<file path="config.mk">
export PLATFORM = ihp-sg13g2
export DESIGN_NAME = kbd_event_ctrl
export DESIGN_NICKNAME = d
export VERILOG_FILES = /design/src/rtl/kbd_pkg.sv /design/src/rtl/kbd_mod_tracker.sv /design/src/rtl/kbd_event_ctrl.sv
export SDC_FILE = /design/constraint.sdc
export NUM_CORES = 1
export LEC_CHECK = 0
export BUFFER_PORTS_ARGS = -buffer_cell sg13g2_buf_4
export CAP_MARGIN = 20
export CORE_ASPECT_RATIO = 0.9
export CORE_MARGIN = 25
export CORE_UTILIZATION = 58
export CTS_CLUSTER_DIAMETER = 50
export DETAILED_ROUTE_END_ITERATION = 7
export PLACE_DENSITY = 0.91
export SLEW_MARGIN = 20
export SYNTH_ARGS = -nofsm -noshare
export SYNTH_HDL_FRONTEND = slang
export SYNTH_SLANG_ARGS = --single-unit
</file>
<file path="constraint.sdc">
create_clock -name clk -period 1.7 [get_ports clk]
set_input_delay 0.085 -clock clk [delete_from_list [all_inputs] [get_ports clk]]
set_output_delay 0.085 -clock clk [all_outputs]
set_load 0.02 [all_outputs]
</file>
<file path="src/rtl/kbd_pkg.sv">
// Shared scancode constants, parser state and event bundle
// for the keyboard event sequencer.
package kbd_pkg;

    localparam logic [7:0] SC_E0     = 8'hE0;
    localparam logic [7:0] SC_F0     = 8'hF0;
    localparam logic [7:0] SC_E1     = 8'hE1;
    localparam logic [7:0] SC_LSHIFT = 8'h12;
    localparam logic [7:0] SC_RSHIFT = 8'h59;
    localparam logic [7:0] SC_CTRL   = 8'h14;
    localparam logic [7:0] SC_CAPS   = 8'h58;
    localparam logic [7:0] SC_BAT    = 8'hAA;
    localparam logic [7:0] SC_ACK    = 8'hFA;
    localparam logic [7:0] SC_ECHO   = 8'hEE;
    localparam logic [7:0] SC_OVR0   = 8'h00;
    localparam logic [7:0] SC_OVRF   = 8'hFF;

    typedef enum logic [2:0] {
        ST_IDLE,
        ST_GOT_E0,
        ST_GOT_F0,
        ST_GOT_E0F0,
        ST_GAP,
        ST_EMIT
    } parse_state_e;

    typedef struct packed {
        logic [7:0] code;
        logic       ext;
        logic       brk;
        logic       rpt;
    } kbd_evt_t;

    // States in which a byte may be taken from the FIFO.
    function automatic logic is_pop_state(input parse_state_e s);
        return (s == ST_IDLE) || (s == ST_GOT_E0) ||
               (s == ST_GOT_F0) || (s == ST_GOT_E0F0);
    endfunction

endpackage

</file>
<file path="src/rtl/kbd_mod_tracker.sv">
// Held key, shift/ctrl/caps state and press counter,
// updated once per accepted event.
module kbd_mod_tracker
    import kbd_pkg::*;
#(
    parameter int CNT_W = 8
) (
    input  logic             clk,
    input  logic             clrn,
    input  kbd_evt_t         i_evt,
    input  logic             i_upd,
    output logic             o_held_vld,
    output logic             o_held_ext,
    output logic [7:0]       o_held_code,
    output logic             o_shift,
    output logic             o_ctrl,
    output logic             o_caps,
    output logic [CNT_W-1:0] o_count
);

    localparam logic [CNT_W-1:0] ONE = 1;

    logic             r_held_vld;
    logic             r_held_ext;
    logic [7:0]       r_held_code;
    logic             r_lsh;
    logic             r_rsh;
    logic             r_lct;
    logic             r_rct;
    logic             r_caps;
    logic [CNT_W-1:0] r_count;

    logic w_hit;
    logic w_lsh;
    logic w_rsh;
    logic w_lct;
    logic w_rct;
    logic w_caps;

    assign w_hit  = r_held_vld && (r_held_ext == i_evt.ext) &&
                    (r_held_code == i_evt.code);
    assign w_lsh  = !i_evt.ext && (i_evt.code == SC_LSHIFT);
    assign w_rsh  = !i_evt.ext && (i_evt.code == SC_RSHIFT);
    assign w_lct  = !i_evt.ext && (i_evt.code == SC_CTRL);
    assign w_rct  = i_evt.ext && (i_evt.code == SC_CTRL);
    assign w_caps = !i_evt.ext && (i_evt.code == SC_CAPS);

    // Apply make/break side effects; repeats leave everything alone.
    always_ff @(posedge clk) begin
        if (!clrn) begin
            r_held_vld  <= 1'b0;
            r_held_ext  <= 1'b0;
            r_held_code <= 8'h00;
            r_lsh       <= 1'b0;
            r_rsh       <= 1'b0;
            r_lct       <= 1'b0;
            r_rct       <= 1'b0;
            r_caps      <= 1'b0;
            r_count     <= '0;
        end else if (i_upd) begin
            if (!i_evt.brk) begin
                if (!i_evt.rpt) begin
                    r_held_vld  <= 1'b1;
                    r_held_ext  <= i_evt.ext;
                    r_held_code <= i_evt.code;
                    r_count     <= r_count + ONE;
                    if (w_caps) r_caps <= !r_caps;
                    if (w_lsh)  r_lsh  <= 1'b1;
                    if (w_rsh)  r_rsh  <= 1'b1;
                    if (w_lct)  r_lct  <= 1'b1;
                    if (w_rct)  r_rct  <= 1'b1;
                end
            end else begin
                if (w_hit) r_held_vld <= 1'b0;
                if (w_lsh) r_lsh <= 1'b0;
                if (w_rsh) r_rsh <= 1'b0;
                if (w_lct) r_lct <= 1'b0;
                if (w_rct) r_rct <= 1'b0;
            end
        end
    end

    assign o_held_vld  = r_held_vld;
    assign o_held_ext  = r_held_ext;
    assign o_held_code = r_held_code;
    assign o_shift     = r_lsh | r_rsh;
    assign o_ctrl      = r_lct | r_rct;
    assign o_caps      = r_caps;
    assign o_count     = r_count;

endmodule

</file>
<file path="src/rtl/kbd_event_ctrl.sv">
// Pops PS/2 bytes, folds E0/F0 prefixes into make/break
// events and hands them out over valid/ready.
module kbd_event_ctrl
    import kbd_pkg::*;
#(
    parameter bit EMIT_REPEAT = 1'b0,
    parameter int CNT_W       = 8
) (
    input  logic             clk,
    input  logic             clrn,
    input  logic [7:0]       fifo_data,
    input  logic             fifo_ready,
    output logic             fifo_pop_n,
    output logic             evt_valid,
    input  logic             evt_ready,
    output logic [7:0]       evt_code,
    output logic             evt_ext,
    output logic             evt_break,
    output logic             evt_repeat,
    output logic             mod_shift,
    output logic             mod_ctrl,
    output logic             caps_lock,
    output logic [CNT_W-1:0] key_count,
    output logic             err
);

    parse_state_e r_state;
    parse_state_e r_prev;
    logic [7:0]   r_byte;
    kbd_evt_t     r_evt;
    logic         r_err;

    parse_state_e w_nxt;
    logic         w_pop;
    logic         w_err;
    logic         w_upd;
    logic         w_ext;
    logic         w_brk;
    logic         w_rpt;
    kbd_evt_t     w_cand;
    logic         w_held_vld;
    logic         w_held_ext;
    logic [7:0]   w_held_code;

    // Pop is gated by reset so the FIFO is never drained while held.
    assign w_pop = clrn && fifo_ready && is_pop_state(r_state);

    assign w_ext = (r_prev == ST_GOT_E0) || (r_prev == ST_GOT_E0F0);
    assign w_brk = (r_prev == ST_GOT_F0) || (r_prev == ST_GOT_E0F0);
    assign w_rpt = !w_brk && w_held_vld &&
                   (w_held_ext == w_ext) && (w_held_code == r_byte);

    assign w_cand = '{code: r_byte, ext: w_ext, brk: w_brk, rpt: w_rpt};

    // Next state; byte decoding happens in GAP against the pre-pop state.
    always_comb begin
        w_nxt = r_state;
        w_err = 1'b0;
        w_upd = 1'b0;
        case (r_state)
            ST_IDLE, ST_GOT_E0, ST_GOT_F0, ST_GOT_E0F0: begin
                if (w_pop) w_nxt = ST_GAP;
            end
            ST_GAP: begin
                unique case (1'b1)
                    r_byte == SC_E0: begin
                        if (r_prev == ST_IDLE) begin
                            w_nxt = ST_GOT_E0;
                        end else begin
                            w_nxt = ST_IDLE;
                            w_err = 1'b1;
                        end
                    end
                    r_byte == SC_F0: begin
                        if (r_prev == ST_IDLE) begin
                            w_nxt = ST_GOT_F0;
                        end else if (r_prev == ST_GOT_E0) begin
                            w_nxt = ST_GOT_E0F0;
                        end else begin
                            w_nxt = ST_IDLE;
                            w_err = 1'b1;
                        end
                    end
                    (r_byte == SC_BAT) || (r_byte == SC_ACK) ||
                    (r_byte == SC_ECHO): begin
                        w_nxt = r_prev;
                    end
                    (r_byte == SC_OVR0) || (r_byte == SC_OVRF) ||
                    (r_byte == SC_E1): begin
                        w_nxt = ST_IDLE;
                        w_err = 1'b1;
                    end
                    default: begin
                        if (w_rpt && !EMIT_REPEAT) begin
                            w_nxt = ST_IDLE;
                        end else begin
                            w_nxt = ST_EMIT;
                            w_upd = 1'b1;
                        end
                    end
                endcase
            end
            ST_EMIT: begin
                if (evt_ready) w_nxt = ST_IDLE;
            end
            default: w_nxt = ST_IDLE;
        endcase
    end

    // Parser registers: state, latched byte, held event, error pulse.
    always_ff @(posedge clk) begin
        if (!clrn) begin
            r_state <= ST_IDLE;
            r_prev  <= ST_IDLE;
            r_byte  <= 8'h00;
            r_evt   <= '0;
            r_err   <= 1'b0;
        end else begin
            r_state <= w_nxt;
            r_err   <= w_err;
            if (w_pop) begin
                r_byte <= fifo_data;
                r_prev <= r_state;
            end
            if (w_upd) r_evt <= w_cand;
        end
    end

    kbd_mod_tracker #(
        .CNT_W (CNT_W)
    ) u_trk (
        .clk         (clk),
        .clrn        (clrn),
        .i_evt       (w_cand),
        .i_upd       (w_upd),
        .o_held_vld  (w_held_vld),
        .o_held_ext  (w_held_ext),
        .o_held_code (w_held_code),
        .o_shift     (mod_shift),
        .o_ctrl      (mod_ctrl),
        .o_caps      (caps_lock),
        .o_count     (key_count)
    );

    assign fifo_pop_n = !w_pop;
    assign evt_valid  = (r_state == ST_EMIT);
    assign evt_code   = r_evt.code;
    assign evt_ext    = r_evt.ext;
    assign evt_break  = r_evt.brk;
    assign evt_repeat = r_evt.rpt;
    assign err        = r_err;

endmodule
</file>
==> results by group, run 1 <==
Timing
  – Final Max Slew Viols: 0
  – Accumulated negative setup slack: 0 ps
  – Max-fanout violation count: 0
  – Final Skew: 6.67 ps
  – RSZ-0062 raised after global routing: false
  – Final WS setup: 86.5 ps
  – Max frequency: 0.620 GHz
  – Worst-Margin Slew: 325 ps
  – Final clock period utilization by the worst path: 94.9%
  – Final setup fails: 0
  – Worst rel slew slack: 87.0%
  – Final Hold Viols: 0
  – Final min period: 1610 ps

Critical path
  – Worst r2r path cells: 9
  – Crit Path Category: flop to flop
  – CP Capture Type: flop
  – Reg2Reg Capture Point: u_trk.o_count[6]$_SDFFE_PN0P_
  – CP max FO: 8
  – Worst Setup Start Kind: flop
  – WP data required: 1810 ps
  – R2R Setup Slk: 90 ps
  – RR Startpoint: r_byte[2]$_SDFFE_PN0P_
  – WP data arrival: 1720 ps

Synth
  – Largest family of logic cells by synthesized area: simple AND/OR/NAND/NOR gates
  – Simple-gate share of the synthesized area: 25.2%
  – Netlist area before placement: 0.00499 mm^2
  – Post-synthesis xor/xnor area fraction: 3.20%
  – Ys Warns: 1
  – Flops & latches, synth: 49
  – Post-synthesis sequential area ratio: 48.1%
  – Netlist cell types: 36
  – Compound-Gate Fraction of Synth Area: 13.1%
  – Mapped Cells: 294
  – Proportion of synthesized area in mux cells: 0%
  – Top_reg_cell synth: dfrbpq_1
  – Syn_area_per_cell: 17.0 um^2

Route
  – Final antenna-violating net count: 0
  – Drt first pass iters: 4
  – WL final: 9920 um
  – Drc violations: 0
  – Wire per inst: 24.1 um
  – Vias per inst: 6.02
  – Violation count after the first detailed-route iteration: 157
  – Via count: 2,475

Final layout
  – Ant. Diodes: 0
  – Final net count: 418
  – P&R area growth vs syn: 18.6%
  – Fill cells: 354
  – Ratio of cells with drive above 1 in the final layout: 15.1%

CTS
  – Clock latency on the worst-skew pair: 240 ps
  – Clock tree buffer depth: 2
  – Root Driver: buf_4
  – CTS sink count: 49
  – CTS buffer count: 9
  – Worst-path clk slew: 50 ps
  – # H-tree levels: 3
  – CTS tree: built

Global routing
  – Vias in the first global route: 2,366
  – GRT Util Overall: 6.71%
  – Grt ovf: 0
  – Largest net degree at the start of global routing: 9
  – Initial antenna violation count: 0
  – First-pass GRT wire length: 15,400 um

Hold path
  – Worst Hold End: r_byte[0]$_SDFFE_PN0P_
  – Class of the worst hold path: primary input to flop
  – HP Start: fifo_data[0]
  – Hold Path Stages: 3

Place
  – IO buf count: 36
  – GPL Wtd Cong: 0.503
  – Post-DP HPWL: 7730 um
  – Placement Setup Slack: 117 ps

Power and ir drop
  – Worst VDD drop: 3.16 mV
  – PwrDens: 401 mW/mm^2
  – Leak pwr: 169 nW

Die
  – Rows: 22
  – Tapcells: 0
  – Full die area: 0.0204 mm^2
  – Die Span X: 148 um
  – Initial Utilization: 61.9%
  – # IOs: 37
  – Die H: 138 um
  – Core area: 0.00806 mm^2

Run status
  – Status: finished, final reports clean

Job
  – Max-cap violation count: 0
-- critical path: stages, from the launching register on --
cell and delay [ps]:
dfrbpq_1 290, buf_1 160, nor4_2 70, a22oi_1 100
and2_2 160, nand4_1 170, buf_1 150, buf_2 120
or3_2 180, a21oi_1 70
-- cells by family (layout without fill, tap and decap cells) --
group | count (synthesis) | in the layout
and+or+nand+nor | 129 | 129
xor gates and xnor gates | 11 | 11
AOI/OAI and AO/OA | 68 | 68
other | 1 | 49
buffers and inverters | 36 | 105
DFF | 49 | 49
-- placed cells by master, fill, tap and decap left out --
master / instances
and2_1: 2
xnor2_1: 2
nor3_1: 7
a21oi_2: 3
buf_1: 31
nand4_1: 8
nor2_1: 7
inv_1: 22
xor2_1: 9
nand2b_1: 5
nor2b_2: 3
and2_2: 1
and3_1: 7
tiehi: 49
dlygate4sd3_1: 4
nor3_2: 1
nor2b_1: 2
dfrbpq_1: 49
or4_1: 2
a221oi_1: 1
buf_4: 45
a22oi_1: 3
and4_1: 1
a21oi_1: 12
nand3_1: 25
nand2_1: 35
or3_2: 4
or3_1: 6
nor4_2: 2
or2_1: 3
buf_2: 3
nand3b_1: 2
o21ai_1: 46
nor4_1: 6
a21o_1: 3
-- final cells by class --
class | count | area (um^2) | area share [%]
flip-flops and latches | 49 | 2400 | 40.6
tie cells | 49 | 356 | 6.01
clock inverters | 7 | 38.1 | 0.644
multi-input cells | 208 | 2070 | 35.0
inverters | 15 | 81.6 | 1.38
repair buffers | 74 | 840 | 14.2
clock buffers | 9 | 131 | 2.21
-- sequential cells by signal (all words and copies together) (netlist names), 3 cells and up --
name               count
evt_code               8
r_byte                 8
u_trk.o_count          8
u_trk.o_held_code      8
r_prev                 3
r_state                3
-- per-layer routing --
layer   vias up  GRT usage, %  wire length (um)
Metal5        -             0                40
Metal4        6         0.155               488
Metal3      105          10.1              4020
Metal2     1116          17.5              5370
Metal1     1248             -                 -
-- Yosys cell counts (2+ instances only) --
cell type	count	area, um^2
buf_1	7	50.8
and2_1	2	18.1
or3_1	6	76.2
xnor2_1	2	29.0
or2_1	3	27.2
a21oi_2	3	43.5
xor2_1	9	131
nand2_1	35	254
nor2b_2	3	38.1
a22oi_1	3	32.5
dfrbpq_1	49	2400
nand4_1	8	87.1
or4_1	2	29.0
nand2b_1	5	45.4
or3_2	4	58.1
o21ai_1	46	417
nor3_1	7	63.5
nor2b_1	2	18.1
nor4_1	6	65.3
a21o_1	3	38.1
and3_1	7	88.9
nor2_1	7	50.8
buf_8	7	165
inv_1	15	81.6
buf_16	4	181
nand3b_1	2	25.4
buf_2	2	18.1
nand3_1	25	227
a21oi_1	12	109
nor4_2	2	43.5
-- worst max-delay path by stage --
stage / from / slack, ps / to
floorplan: r_byte[2]$_SDFFE_PN0P_ / 430 / u_trk.o_count[7]$_SDFFE_PN0P_
global placement: r_byte[2]$_SDFFE_PN0P_ / 190 / u_trk.o_held_code[2]$_SDFFE_PN0P_
detailed placement: r_byte[2]$_SDFFE_PN0P_ / 120 / u_trk.o_held_code[4]$_SDFFE_PN0P_
CTS: r_byte[2]$_SDFFE_PN0P_ / 100 / u_trk.o_held_code[4]$_SDFFE_PN0P_
global route: r_byte[2]$_SDFFE_PN0P_ / 4 / u_trk.o_count[6]$_SDFFE_PN0P_
finish: r_byte[2]$_SDFFE_PN0P_ / 90 / u_trk.o_count[6]$_SDFFE_PN0P_
-- through the flow --
| step | instance area [um^2] | total power, mW | hold WS, ps | util (%) | instances |
|---|---|---|---|---|---|
| floorplan | 5340 | 1.87 | 181 | - | 342 |
| global placement | 5650 | 1.89 | 245 | 70.1 | 387 |
| detailed placement | 5650 | 1.90 | 251 | 70.1 | 387 |
| CTS | 5890 | 2.36 | 4.54 | 73.0 | 407 |
| global route | 5920 | 2.45 | 1.42 | 73.4 | 411 |
| finish | 5920 | 2.37 | 32.2 | 73.4 | 411 |
-- repair_timing --
action	4_1_cts	5_1_grt
hold endpoints to repair	4	0
setup buffers	0	4
endpoints found under the setup margin	0	8
hold buffers	4	0
resized for setup	0	1
-- report_power, final --
part / internal (mW) / total (mW) / switching, mW
Clock: 0.208 / 0.473 / 0.265
Sequential: 1.60 / 1.64 / 0.0317
Combinational: 0.105 / 0.263 / 0.158
No activity file was read; power rests on OpenSTA's default activity.
==> run 2: changes to the inputs <==
--- a/config.mk
+++ b/config.mk
@@ -16,4 +16,5 @@
 export SLEW_MARGIN = 20
 export SYNTH_ARGS = -nofsm -noshare
 export SYNTH_HDL_FRONTEND = slang
+export SYNTH_HIERARCHICAL = 1
 export SYNTH_SLANG_ARGS = --single-unit
==> constraint.sdc (replaced) <==
create_clock -name clk -period 1.5 [get_ports clk]
set_input_delay 0.075 -clock clk [delete_from_list [all_inputs] [get_ports clk]]
set_output_delay 0.075 -clock clk [all_outputs]
set_load 0.02 [all_outputs]
==> run 2 against run 1 <==
The run now ends with setup timing unresolved. Highest routed layer is now Metal4. Register-to-register slack got worse by 180 ps. Area after synthesis fell by 0.47%. Die area fell by 0.30%. Design area rose by 11%. Clock power rose by 13%. Clock skew rose by 1.0 ps.
==> results by group, run 2 <==
Critical path
  – Delay-heaviest family, CP: simple AND/OR/NAND/NOR gates
  – CP Capture Type: flop
  – Crit Path Category: flop to flop
  – End of the critical path: u_trk/o_held_code[4]$_SDFFE_PN0P_
  – RR Startpoint: r_byte[4]$_SDFFE_PN0P_
  – Worst r2r path cells: 11 (+2)
  – R2R Setup Slk: -90 ps (-180 ps)
  – CP max FO: 8 (unchanged)
  – WP data required: 1620 ps (-190 ps)
  – CP cell instances: buf_8, xnor2_1, nand4_1, nor4_2, or4_1, inv_8, nand2b_2, nor2_2, buf_8, mux2_1, and2_1
  – CP max stage cell: dfrbpq_2
  – Most frequent CP cell: buf_8
  – Worst Setup Start Kind: flop
  – Critical path origin: r_byte[4]$_SDFFE_PN0P_
  – Reg2Reg Capture Point: u_trk/o_held_code[4]$_SDFFE_PN0P_
  – Buf/Inv on CP: 3 (unchanged)
  – WP data arrival: 1710 ps (about the same)
  – CP max stage delay: 230 ps (-60 ps)
  – CP Depth: 11 (+2)

Power and ir drop
  – Worst VDD drop: 5.81 mV (+84%)
  – Overall power: 2.81 mW (+18%)
  – Leak pwr: 145 nW (-14%)
  – PwrDens: 427 mW/mm^2 (+6.6%)

Place
  – Post-DP HPWL: 7340 um (-5.1%)
  – GPL Wtd Cong: 0.484 (-3.8%)
  – Placed cell area: 0.00610 mm^2 (+7.9%)
  – IO buf count: 36 (unchanged)

Synth
  – Top cells by area, synth: dfrbpq_1 48%, mux2_1 9.9%, and2_1 7.7%
  – Flops & latches, synth: 49 (unchanged)
  – Netlist area before placement: 0.00497 mm^2 (-0.47%)
  – Most frequent cells after synthesis: 49 x dfrbpq_1, 42 x and2_1, 27 x mux2_1
  – Top-count cell post-synth: dfrbpq_1
  – Top_reg_cell synth: dfrbpq_1
  – Mapped Cells: 270 (-8.2%)
  – Ys Warns: 4 (+3)
  – Netlist cell types: 30 (-17%)
  – Synth top area share: 48.3% (+0.23 points)
  – Post-synth top area cell: dfrbpq_1
  – Post-synthesis sequential area ratio: 48.3% (+0.23 points)
  – Syn_area_per_cell: 18.4 um^2 (+8.4%)

CTS
  – CTS tree: built
  – CTS buffer count: 9 (unchanged)
  – Clock latency on the worst-skew pair: 240 ps (about the same)
  – Clock tree buffer depth: 2 (unchanged)
  – CTS sink count: 49 (unchanged)
  – # H-tree levels: 3 (unchanged)
  – Root Driver: buf_4
  – Worst-path clk slew: 50 ps (about the same)

Global routing
  – Metal2 Use GR: 18.9% (+1.5 points)
  – Global Route Metal4 Usage: 0.243% (+0.088 points)
  – Initial antenna violation count: 0 (unchanged)
  – Largest net degree at the start of global routing: 9 (unchanged)
  – Most used routing layer: Metal2
  – Grt ovf: 0 (unchanged)
  – GRT Util Overall: 7.01% (+0.30 points)
  – Vias in the first global route: 2,450 (+3.6%)
  – First-pass GRT wire length: 16,000 um (+4.0%)
  – Routing usage on Metal3: 9.88% (-0.17 points)

Timing
  – Final setup fails: 26 (+26)
  – Final Max Slew Viols: 0 (unchanged)
  – Final WS setup: -89.1 ps (-176 ps)
  – Worst rel slew slack: 89.5% (+2.5 points)
  – Final Skew: 7.70 ps (+1.03 ps)
  – RSZ-0062 raised after global routing: true
  – Final Hold Viols: 0 (unchanged)
  – Worst-Margin Slew: 264 ps (-61.5 ps)
  – Max frequency: 0.629 GHz (+1.5%)
  – Final clock period utilization by the worst path: 106% (+11 points)
  – Max-fanout violation count: 0 (unchanged)
  – Final min period: 1590 ps (-24.4 ps)

Die
  – Die H: 138 um (-0.15%)
  – Initial Utilization: 61.6% (-0.29 points)
  – Full die area: 0.0203 mm^2 (-0.30%)
  – Die Span X: 148 um (-0.16%)
  – # IOs: 37 (unchanged)
  – Core area: 0.00806 mm^2 (unchanged)
  – Rows: 22 (unchanged)
  – Tapcells: 0 (unchanged)

Route
  – Vias per inst: 5.66 (-6.1%)
  – Via count: 2,443 (-1.3%)
  – Violation count after the first detailed-route iteration: 264 (+68%)
  – Wire per inst: 24.2 um (about the same)
  – Drc violations: 0 (unchanged)
  – Drt first pass iters: 4 (unchanged)
  – WL final: 10,400 um (+5.2%)
  – Final antenna-violating net count: 0 (unchanged)

Final layout
  – Final net count: 439 (+5.0%)
  – Most common cell after layout, fill and taps aside: buf_1
  – Most frequent cells in the layout: 57 x buf_1, 49 x tiehi, 46 x buf_4
  – Ratio of cells with drive above 1 in the final layout: 19.0% (+3.9 points)
  – Ant. Diodes: 0 (unchanged)
  – Fill cells: 290 (-18%)
  – P&R area growth vs syn: 32.4%
  – Post-route design area: 0.00658 mm^2 (+11%)

Run status
  – Failing checks: setup timing
  – Status: complete, but fails checks

Job
  – Max-cap violation count: 0 (unchanged)

Hold path
  – Class of the worst hold path: primary input to flop
run 2: worst min path at each step:
stage	start	endpoint	slack (ps)	cells after the start
2_1_floorplan	fifo_data[0]	r_byte[0]$_SDFFE_PN0P_	200	1
3_3_place_gp	fifo_data[3]	r_byte[3]$_SDFFE_PN0P_	270	2
3_5_place_dp	fifo_data[6]	r_byte[6]$_SDFFE_PN0P_	270	2
4_1_cts	fifo_data[4]	r_byte[4]$_SDFFE_PN0P_	10	2
5_1_grt	fifo_data[5]	r_byte[5]$_SDFFE_PN0P_	7	2
6_report	fifo_data[5]	r_byte[5]$_SDFFE_PN0P_	30	2
run 2: cell type report:
class | count | area (um^2) | share of cell area (%)
tie | 49 | 356 | 5.41
timing repair buffer | 108 | 1160 | 17.7
multi-input combinational | 197 | 2390 | 36.3
inverter | 13 | 83.5 | 1.27
clock buffer | 9 | 131 | 1.99
sequential | 49 | 2410 | 36.7
clock inverter | 7 | 38.1 | 0.579
run 2: where the power goes:
group	switching, mW	total, mW	internal, mW
Clock	0.300	0.535	0.235
Combinational	0.209	0.419	0.210
Sequential	0.0307	1.86	1.83
Total	0.540	2.81	2.27
run 2: kinds of logic after synthesis:
| family | Yosys count | share of synthesized area (%) |
|---|---|---|
| XOR/XNOR | 28 | 8.18 |
| AND/OR/NAND/NOR | 120 | 24.1 |
| other | 2 | 0.292 |
| flip-flops | 49 | 48.3 |
| AO/OA/AOI/OAI | 17 | 3.21 |
| buffers and inverters | 22 | 3.98 |
| multiplexers | 32 | 11.9 |
run 2: per-stage QoR:
step	util (%)	hold WS, ps	worst slack [ps]	std cells	setup TNS (ps)
after floorplan	-	204	-28.9	317	-127
after global placement	75.6	270	33.5	392	0
after detailed placement	75.6	270	-73.1	392	-351
after CTS	79.5	11.5	-15.5	423	-33.4
after global routing	81.6	7.11	-181	432	-4110
final	81.6	29.7	-89.1	432	-1280
run 2: metal layers:
metal | vias up | part of all wire, % | wire (um)
Metal3 | 109 | 39 | 4090
Metal5 | - | 0 | 0
Metal4 | 0 | 7.2 | 751
Metal1 | 1233 | - | -
Metal2 | 1101 | 54 | 5590
run 2: repair_timing:
action | in CTS | in global routing
gates resized for setup | 9 | 8
hold endpoints to repair | 0 | 6
setup buffers | 16 | 6
setup endpoints to repair | 18 | 35
hold buffers | 0 | 6
pin swaps | 6 | 12
==> run 3: changes to the inputs <==
--- a/config.mk
+++ b/config.mk
@@ -12,6 +12,7 @@
 export CORE_UTILIZATION = 58
 export CTS_CLUSTER_DIAMETER = 50
 export DETAILED_ROUTE_END_ITERATION = 7
+export HOLD_SLACK_MARGIN = 0.12
 export PLACE_DENSITY = 0.91
 export SLEW_MARGIN = 20
 export SYNTH_ARGS = -nofsm -noshare
==> run 3 against run 2 <==
Critical path depth unchanged. Register-to-register slack got worse by 70 ps. Largest cell class unchanged. Critical path type unchanged. The run still ends with setup timing unresolved. Largest power group unchanged. Sequential cell count stayed put. Global-route usage grew 0.36 points. Die area is the same. Power up 0.96%. Clock skew fell by 1.6 ps. Highest routed layer is now Metal5. Clock power about the same. Clock-buffer cell count is the same.
==> results by group, run 3 (synthesis gave the netlist of run 2 again) <==
Timing
  – Final clock period utilization by the worst path: 111% (+4.7 points)
  – Final worst hold slack: 301 ps (+271 ps)
  – Final min period: 1660 ps (+69.8 ps)
  – Final WS setup: -159 ps (-69.8 ps)
  – Final Max Slew Viols: 0 (unchanged)
  – Max-fanout violation count: 0 (unchanged)
  – Final Skew: 6.11 ps (-1.59 ps)
  – Final setup fails: 32 (+23%)
  – Worst-Margin Slew: 297 ps (+33.0 ps)
  – RSZ-0062 raised after global routing: true
  – Final Hold Viols: 0 (unchanged)
  – Worst rel slew slack: 88.2% (-1.3 points)
  – Max frequency: 0.603 GHz (-4.2%)

Critical path
  – RR Startpoint: r_byte[2]$_SDFFE_PN0P_
  – Worst Setup Start Kind: flop
  – Buf/Inv on CP: 3 (unchanged)
  – WP data arrival: 1780 ps (+70 ps)
  – Reg2Reg Capture Point: u_trk/o_held_code[4]$_SDFFE_PN0P_
  – Crit Path Category: flop to flop
  – R2R Setup Slk: -160 ps (-70 ps)
  – Delay-heaviest family, CP: simple AND/OR/NAND/NOR gates
  – CP cell instances: buf_1, xnor2_1, nand4_1, nor4_2, or4_1, inv_8, nand2b_2, nor2_2, buf_8, mux2_1, and2_1
  – Worst r2r path cells: 11 (unchanged)
  – CP max stage cell: or4_1
  – WP data required: 1620 ps (about the same)
  – CP Capture Type: flop
  – CP max FO: 8 (unchanged)
  – CP max stage delay: 220 ps (about the same)

Run status
  – Status: complete, but fails checks
  – Failing checks: setup timing

Die
  – Rows: 22 (unchanged)
  – Die H: 138 um (unchanged)
  – Initial Utilization: 61.6% (unchanged)
  – Full die area: 0.0203 mm^2 (unchanged)
  – # IOs: 37 (unchanged)
  – Core area: 0.00806 mm^2 (unchanged)
  – Tapcells: 0 (unchanged)
  – Die Span X: 148 um (unchanged)

CTS
  – Root Driver: buf_4
  – CTS buffer count: 9 (unchanged)
  – Worst-path clk slew: 50 ps (about the same)
  – Clock latency on the worst-skew pair: 240 ps (about the same)
  – Clock tree buffer depth: 2 (unchanged)
  – # H-tree levels: 3 (unchanged)
  – CTS sink count: 49 (unchanged)
  – CTS tree: built

Global routing
  – Initial antenna violation count: 0 (unchanged)
  – Grt ovf: 0 (unchanged)
  – GRT Util Overall: 7.37% (+0.36 points)
  – Vias in the first global route: 2,545 (+3.9%)
  – Largest net degree at the start of global routing: 9 (unchanged)
  – First-pass GRT wire length: 16,900 um (+5.5%)

Power and ir drop
  – Overall power: 2.84 mW (+0.96%)
  – Worst VDD drop: 6.18 mV (+6.3%)
  – PwrDens: 423 mW/mm^2 (-1.0%)
  – Leak pwr: 140 nW (-3.6%)

Route
  – Wire per inst: 25.7 um (+6.5%)
  – Violation count after the first detailed-route iteration: 279 (+5.7%)
  – WL final: 11,300 um (+8.5%)
  – Via count: 2,593 (+6.1%)
  – Metal3 WL post-DR: 4370 um (+6.8%)
  – Drt first pass iters: 4 (unchanged)
  – DR WL Metal4: 960 um (+28%)
  – Metal2 Routed Length: 5980 um (+6.9%)
  – Drc violations: 0 (unchanged)
  – Final antenna-violating net count: 0 (unchanged)
  – Vias per inst: 5.89 (+4.2%)

Final layout
  – Post-route design area: 0.00671 mm^2 (+2.0%)
  – Final net count: 447 (+1.8%)
  – Ant. Diodes: 0 (unchanged)
  – Ratio of cells with drive above 1 in the final layout: 19.3% (+0.34 points)
  – Most common cell after layout, fill and taps aside: buf_1
  – Most frequent cells in the layout: 58 x buf_1, 49 x tiehi, 46 x buf_4
  – P&R area growth vs syn: 35.1%

Hold path
  – Hold Path Stages: 1 (-1)
  – Worst Hold End: evt_repeat$_SDFFE_PN0P_
  – Class of the worst hold path: flop to flop
  – HP Start: evt_repeat$_SDFFE_PN0P_

Place
  – Post-DP HPWL: 7340 um (unchanged)
  – GPL Wtd Cong: 0.484 (unchanged)
  – Placement Setup Slack: -73.1 ps (unchanged)
  – Placed cell area: 0.00610 mm^2 (unchanged)
  – IO buf count: 36 (unchanged)

Job
  – Max-cap violation count: 0 (unchanged)
run 3: metrics by stage:
step	util, %	instances	TNS (ps)
after floorplan	-	317	-127
after global placement	75.6	392	0
after detailed placement	75.6	392	-351
after CTS	81.7	434	-33.4
after global routing	83.2	440	-4410
final	83.2	440	-2400
run 3: power breakdown:
group / internal, mW / switching (mW)
sequential: 1.83 / 0.0308
clock: 0.235 / 0.301
combinational: 0.223 / 0.222
run 3: worst max-delay path by stage:
| stage | from | end | slack (ps) | depth (start not counted) |
|---|---|---|---|---|
| CTS | r_byte[4]$_SDFFE_PN0P_ | u_trk/o_count[6]$_SDFFE_PN0P_ | -20 | 11 |
| detailed placement | r_byte[1]$_SDFFE_PN0P_ | u_trk/o_count[6]$_SDFFE_PN0P_ | -70 | 11 |
| floorplan | r_byte[4]$_SDFFE_PN0P_ | u_trk/o_held_ext$_SDFFE_PN0P_ | -30 | 12 |
| global placement | r_byte[0]$_SDFFE_PN0P_ | u_trk/o_count[3]$_SDFFE_PN0P_ | 30 | 10 |
| finish | r_byte[2]$_SDFFE_PN0P_ | u_trk/o_held_code[4]$_SDFFE_PN0P_ | -160 | 11 |
| global route | r_byte[4]$_SDFFE_PN0P_ | u_trk/o_held_code[6]$_SDFFE_PN0P_ | -220 | 11 |
run 3: routing by layer:
metal	GRT usage (%)	vias to the layer above	share of wire (%)
Metal2	20.0	1183	53
Metal1	-	1252	-
Metal3	10.3	156	39
Metal5	0	-	0.088
Metal4	0.243	2	8.5
run 3: what timing repair did:
action	CTS	global route
resized for setup	9	13
hold buffers	11	0
cloned	0	0
endpoints found under the setup margin	18	36
setup buffers	16	8
pin swaps	6	15
endpoints found under the hold margin	14	0
run 3: layout make-up:
class,count,area (um^2)
multi-input combinational,197,2400
inverter,13,83.5
tie,49,356
timing repair buffer,116,1290
fill,273,1350
clock buffer,9,131
clock inverter,7,38.1
sequential,49,2410
